--- config.mk ---
export PLATFORM = ihp-sg13g2
export DESIGN_NAME = serial_byte_tx
export DESIGN_NICKNAME = d
export VERILOG_FILES = /design/src/rtl/serial_byte_tx.sv
export SDC_FILE = /design/constraint.sdc
export NUM_CORES = 1
export LEC_CHECK = 0
export CORE_AREA = 17 17 80 83
export DETAILED_ROUTE_END_ITERATION = 6
export DIE_AREA = 0 0 97 100
export DONT_BUFFER_PORTS = 1
export GPL_ROUTABILITY_DRIVEN = 0
export PLACE_DENSITY = 0.73
export SKIP_LAST_GASP = 1
export SLEW_MARGIN = 20
export SYNTH_ARGS = -nofsm -noshare
export SYNTH_HDL_FRONTEND = slang
export SYNTH_SLANG_ARGS = --single-unit
--- constraint.sdc ---
create_clock -name clock_1MHz -period 2.1 [get_ports clock_1MHz]
set_clock_uncertainty 0.15 [all_clocks]
set_input_delay 0.315 -clock clock_1MHz [delete_from_list [all_inputs] [get_ports clock_1MHz]]
set_output_delay 0.315 -clock clock_1MHz [all_outputs]
set_load 0.02 [all_outputs]
--- src/rtl/serial_byte_tx.sv ---
// serial_byte_tx: sends one parallel byte LSB first as eight timed strobes
// (serial_out data, write_out strobe) to a far-end receiver. The receiver's
// ready level (status_in) gates the start, must stay high while bits are sent,
// and must fall again before the byte is reported done.
//
// Ports:
//   clock_1MHz  system clock, all state changes on its rising edge
//   rst         asynchronous active-high reset
//   tx_data     byte to send, captured when tx_valid && tx_ready
//   tx_valid    tx_data valid this cycle
//   tx_ready    high only in IDLE
//   status_in   receiver-ready level from the far end
//   serial_out  current data bit, changes only on STROBE entry
//   write_out   bit strobe, high for STROBE_CYCLES per bit
//   busy        high in every state except IDLE
//   done        one-cycle pulse after the receiver releases status_in
//   abort       one-cycle pulse when status_in drops mid-byte
module serial_byte_tx #(
    parameter int unsigned SETUP_CYCLES  = 10,
    parameter int unsigned STROBE_CYCLES = 10,
    parameter int unsigned GAP_CYCLES    = 10
) (
    input  logic       clock_1MHz,
    input  logic       rst,
    input  logic [7:0] tx_data,
    input  logic       tx_valid,
    output logic       tx_ready,
    input  logic       status_in,
    output logic       serial_out,
    output logic       write_out,
    output logic       busy,
    output logic       done,
    output logic       abort
);

    localparam int unsigned MAX_SS     = (SETUP_CYCLES > STROBE_CYCLES) ? SETUP_CYCLES : STROBE_CYCLES;
    localparam int unsigned MAX_CYCLES = (MAX_SS > GAP_CYCLES) ? MAX_SS : GAP_CYCLES;
    localparam int unsigned CNT_W      = (MAX_CYCLES > 1) ? $clog2(MAX_CYCLES) : 1;

    typedef enum logic [2:0] {
        IDLE      = 3'd0,
        WAIT_RDY  = 3'd1,
        SETUP     = 3'd2,
        STROBE    = 3'd3,
        GAP       = 3'd4,
        WAIT_DONE = 3'd5
    } state_t;

    state_t             state_q, state_d;
    logic [7:0]         shift_q, shift_d;
    logic [2:0]         idx_q, idx_d;
    logic [CNT_W-1:0]   cnt_q, cnt_d;

    logic tx_ready_d, serial_d, write_d, busy_d, done_d, abort_d;

    // State register
    always_ff @(posedge clock_1MHz or posedge rst) begin
        if (rst) begin
            state_q <= IDLE;
        end else begin
            state_q <= state_d;
        end
    end

    // Next-state, bit index, shift register and in-state cycle counter.
    // The counter restarts at zero on every state change and only runs in
    // the timed states; a timed state ends when it reaches its length - 1.
    always_comb begin
        state_d = state_q;
        shift_d = shift_q;
        idx_d   = idx_q;
        cnt_d   = '0;
        case (state_q)
            IDLE: begin
                if (tx_valid) begin
                    shift_d = tx_data;
                    idx_d   = 3'd0;
                    state_d = WAIT_RDY;
                end
            end
            WAIT_RDY: begin
                if (status_in) begin
                    state_d = SETUP;
                end
            end
            SETUP: begin
                if (!status_in) begin
                    state_d = IDLE;
                end else if (cnt_q == CNT_W'(SETUP_CYCLES - 1)) begin
                    state_d = STROBE;
                end else begin
                    cnt_d = cnt_q + CNT_W'(1);
                end
            end
            STROBE: begin
                if (!status_in) begin
                    state_d = IDLE;
                end else if (cnt_q == CNT_W'(STROBE_CYCLES - 1)) begin
                    state_d = GAP;
                end else begin
                    cnt_d = cnt_q + CNT_W'(1);
                end
            end
            GAP: begin
                if (!status_in) begin
                    state_d = IDLE;
                end else if (cnt_q == CNT_W'(GAP_CYCLES - 1)) begin
                    if (idx_q != 3'd7) begin
                        idx_d   = idx_q + 3'd1;
                        state_d = STROBE;
                    end else begin
                        state_d = WAIT_DONE;
                    end
                end else begin
                    cnt_d = cnt_q + CNT_W'(1);
                end
            end
            WAIT_DONE: begin
                if (!status_in) begin
                    state_d = IDLE;
                end
            end
            default: begin
                state_d = IDLE;
            end
        endcase
    end

    // Output decode from the upcoming state so the registered outputs line
    // up with the state they describe.
    always_comb begin
        tx_ready_d = (state_d == IDLE);
        busy_d     = (state_d != IDLE);
        write_d    = (state_d == STROBE);
        serial_d   = serial_out;
        done_d     = 1'b0;
        abort_d    = 1'b0;
        // Data bit is loaded only when entering STROBE, so it is stable
        // for the whole strobe and the following gap.
        if ((state_d == STROBE) && (state_q != STROBE)) begin
            serial_d = shift_q[idx_d];
        end
        if ((state_q == WAIT_DONE) && (state_d == IDLE)) begin
            done_d = 1'b1;
        end
        if (((state_q == SETUP) || (state_q == STROBE) || (state_q == GAP)) && (state_d == IDLE)) begin
            abort_d = 1'b1;
        end
    end

    // Datapath and registered outputs
    always_ff @(posedge clock_1MHz or posedge rst) begin
        if (rst) begin
            shift_q    <= '0;
            idx_q      <= '0;
            cnt_q      <= '0;
            tx_ready   <= 1'b1;
            serial_out <= 1'b0;
            write_out  <= 1'b0;
            busy       <= 1'b0;
            done       <= 1'b0;
            abort      <= 1'b0;
        end else begin
            shift_q    <= shift_d;
            idx_q      <= idx_d;
            cnt_q      <= cnt_d;
            tx_ready   <= tx_ready_d;
            serial_out <= serial_d;
            write_out  <= write_d;
            busy       <= busy_d;
            done       <= done_d;
            abort      <= abort_d;
        end
    end

endmodule

==> qor.csv <==
metric,value,unit
tritoncts,built,
initial_core_util,0.566,
design_area,0.00219,mm²
powerDensity,553,mW/mm²
period_needed,1.66,ns
ys_seq_area_frac,0.550,
fin_tns_setup,0,ns
post_cts_resized,0,
max-cap-violations,0,
wl_metal2,1.61,mm
netlist_area,0.00214,mm²
hold_path_depth,1,
crit_path_frequent_cell,mux2_1,
report.final.slew_viol_count,0,
grt.total_usage,0.0487,
grt_pass1_vias,832,
insertion_delay,0.20,ns
grt_first_pass_wirelength,4.94,mm
holdPathEnd,state_q[2]$_DFF_PP0_,
synth-warning-count,1,
finalSetupViolCount,0,
drc,0,
postRouteAntennaNets,0,
die_h,100,µm
synth.area.top_cells,"dfrbpq_1 55%, mux2_1 11%, nand2b_1 3.4%, nor2_1 3.4%, a21oi_1 2.1%",
final_common_cell,dfrbpq_1,
startpoint_type,flop,
synth.avg_cell_area,18.7,µm²
cts.htree.levels,2,
cp-end-kind,flop,
die_x,97,µm
max_stage_delay,0.32,ns
core_area,0.00377,mm²
clock-sinks,24,
slew_headroom,0.876,
firstDrtPassIters,4,
rrSetupSlack,0.44,ns
drtIter0Drc,58,
rsz0062_at_grt,false,
drive_gt1_frac,0.0744,
worst_r2r_path_depth,7,
wl_metal3,1.36,mm
hp-class,in2reg,
drv_fanout,0,
final_hold_viol_count,0,
p_leak,108,nW
period_share,0.790,
clockBufferDepth,2,
crit_fanout,7,
fin_ws,0.442,ns
dp_slack,0.425,ns
yosys.area.top_type,dfrbpq_1,
cts_setup_buffers,0,
critPathKind,reg2reg,
place_hpwl,2.33,mm
cts_root_buf,buf_2,
worstPathRequired,2.03,ns
placed_area,0.00214,mm²
status,"finished, final reports clean",
hold_buffers,0,
power,1.21,mW
crit_chain,or2_1 -> nand2b_1 -> a22oi_1 -> mux2_1 -> mux2_1 -> nand3b_1 -> nand3_1,
grt_start_max_net_pins,9,
post-route-util,0.580,
finalNetCount,135,
synth_cell_type_count,26,
cts_made_buffers,5,
syn-num-nets,126,
worstPathArrival,1.59,ns
viasPerCell,6.38,
ys_ff_latch,24,
rows,16,
drt-total-wl,3.00,mm
area_growth,2.38,%
overflow,0,
ios,18,
slowest_stage,a22oi_1,
synthCells,114,
yosysTopAreaCellShare,0.550,
ys.flop_type,dfrbpq_1,
nWellTaps,0,
antenna_cells,0,
ir_drop,0.00484,V
wl_metal4,34,µm
rr_startpoint,state_q[1]$_DFF_PP0_,
fillers,202,
max_freq,603,MHz
vias,772,
numPortBuffers,0,
die_area,0.00970,mm²
min_from,status_in,
final_cell_mix,"24 x dfrbpq_1, 13 x mux2_1, 10 x nor2_1",
tightest_slew,0.312,ns
r2r-end,serial_out$_DFFE_PP0P_,
antenna_found_initial,0,
post_drt_wl_per_cell,24.8,µm
cts.clk_slew.worst_paths,0.07,ns
-- cell families after synthesis --
group | after synthesis | synth area share
multiplexers | 13 | 0.110
AO/OA/AOI/OAI | 15 | 0.0721
buffers and inverters | 10 | 0.0314
flip-flops | 24 | 0.550
XOR/XNOR | 3 | 0.0204
AND/OR/NAND/NOR | 49 | 0.216
-- area by class of cell --
| cell class | count | area (µm²) | area share |
|---|---|---|---|
| repair buffers | 4 | 29.0 | 0.0133 |
| flip-flops and latches | 24 | 1180 | 0.537 |
| inverters | 8 | 43.5 | 0.0199 |
| multi-input cells | 80 | 894 | 0.409 |
| clock buffers | 5 | 45.4 | 0.0207 |
-- registers in the layout, summed over array words and instances, names as in the netlist --
register,flops
busy,1
shift_q,8
idx_q,3
write_out,1
state_q,3
cnt_q,4
abort,1
done,1
serial_out,1
tx_ready,1
-- power by group --
group,switching [mW],internal (mW)
registers,0.0674,0.789
clock network,0.0864,0.0476
logic,0.0956,0.123
total,0.249,0.959
-- metrics by stage --
stage | std cells | hold WS, ns
2_1_floorplan | 114 | 0.149
3_3_place_gp | 116 | 0.164
3_5_place_dp | 116 | 0.162
4_1_cts | 121 | 0.0521
5_1_grt | 121 | 0.0382
6_report | 121 | 0.0605
-- worst max-delay path: cells and delay by family (launching register included) --
family / cells / cell delay [ns]
muxes: 2 / 0.34
and+or+nand+nor: 4 / 0.50
DFF: 1 / 0.24
AOI/OAI and AO/OA: 1 / 0.32
-- Yosys cell counts, drive strengths merged, types with 5 or more instances --
cell type  count
a21oi          5
dfrbpq        24
inv            8
mux2          13
nand2          5
nand2b        10
nor2          10
nor2b          5
o21ai          5
-- metal layers --
layer   vias to the layer above  track usage  part of all wire
Metal4                        0            0             0.011
Metal5                        -            0                 0
Metal1                      424            -                 -
Metal3                        8       0.0790              0.45
Metal2                      340        0.122              0.54
-- worst max path at each step --
stage	endpoint	from	cells past startpoint	slack [ns]
3_3_place_gp	serial_out$_DFFE_PP0P_	tx_valid	7	0.50
3_5_place_dp	serial_out$_DFFE_PP0P_	tx_valid	7	0.42
4_1_cts	serial_out$_DFFE_PP0P_	state_q[1]$_DFF_PP0_	7	0.44
2_1_floorplan	serial_out$_DFFE_PP0P_	state_q[1]$_DFF_PP0_	8	0.77
5_1_grt	serial_out$_DFFE_PP0P_	state_q[1]$_DFF_PP0_	7	0.31
6_report	serial_out$_DFFE_PP0P_	state_q[1]$_DFF_PP0_	7	0.44
(Power assumes the default switching activity.)
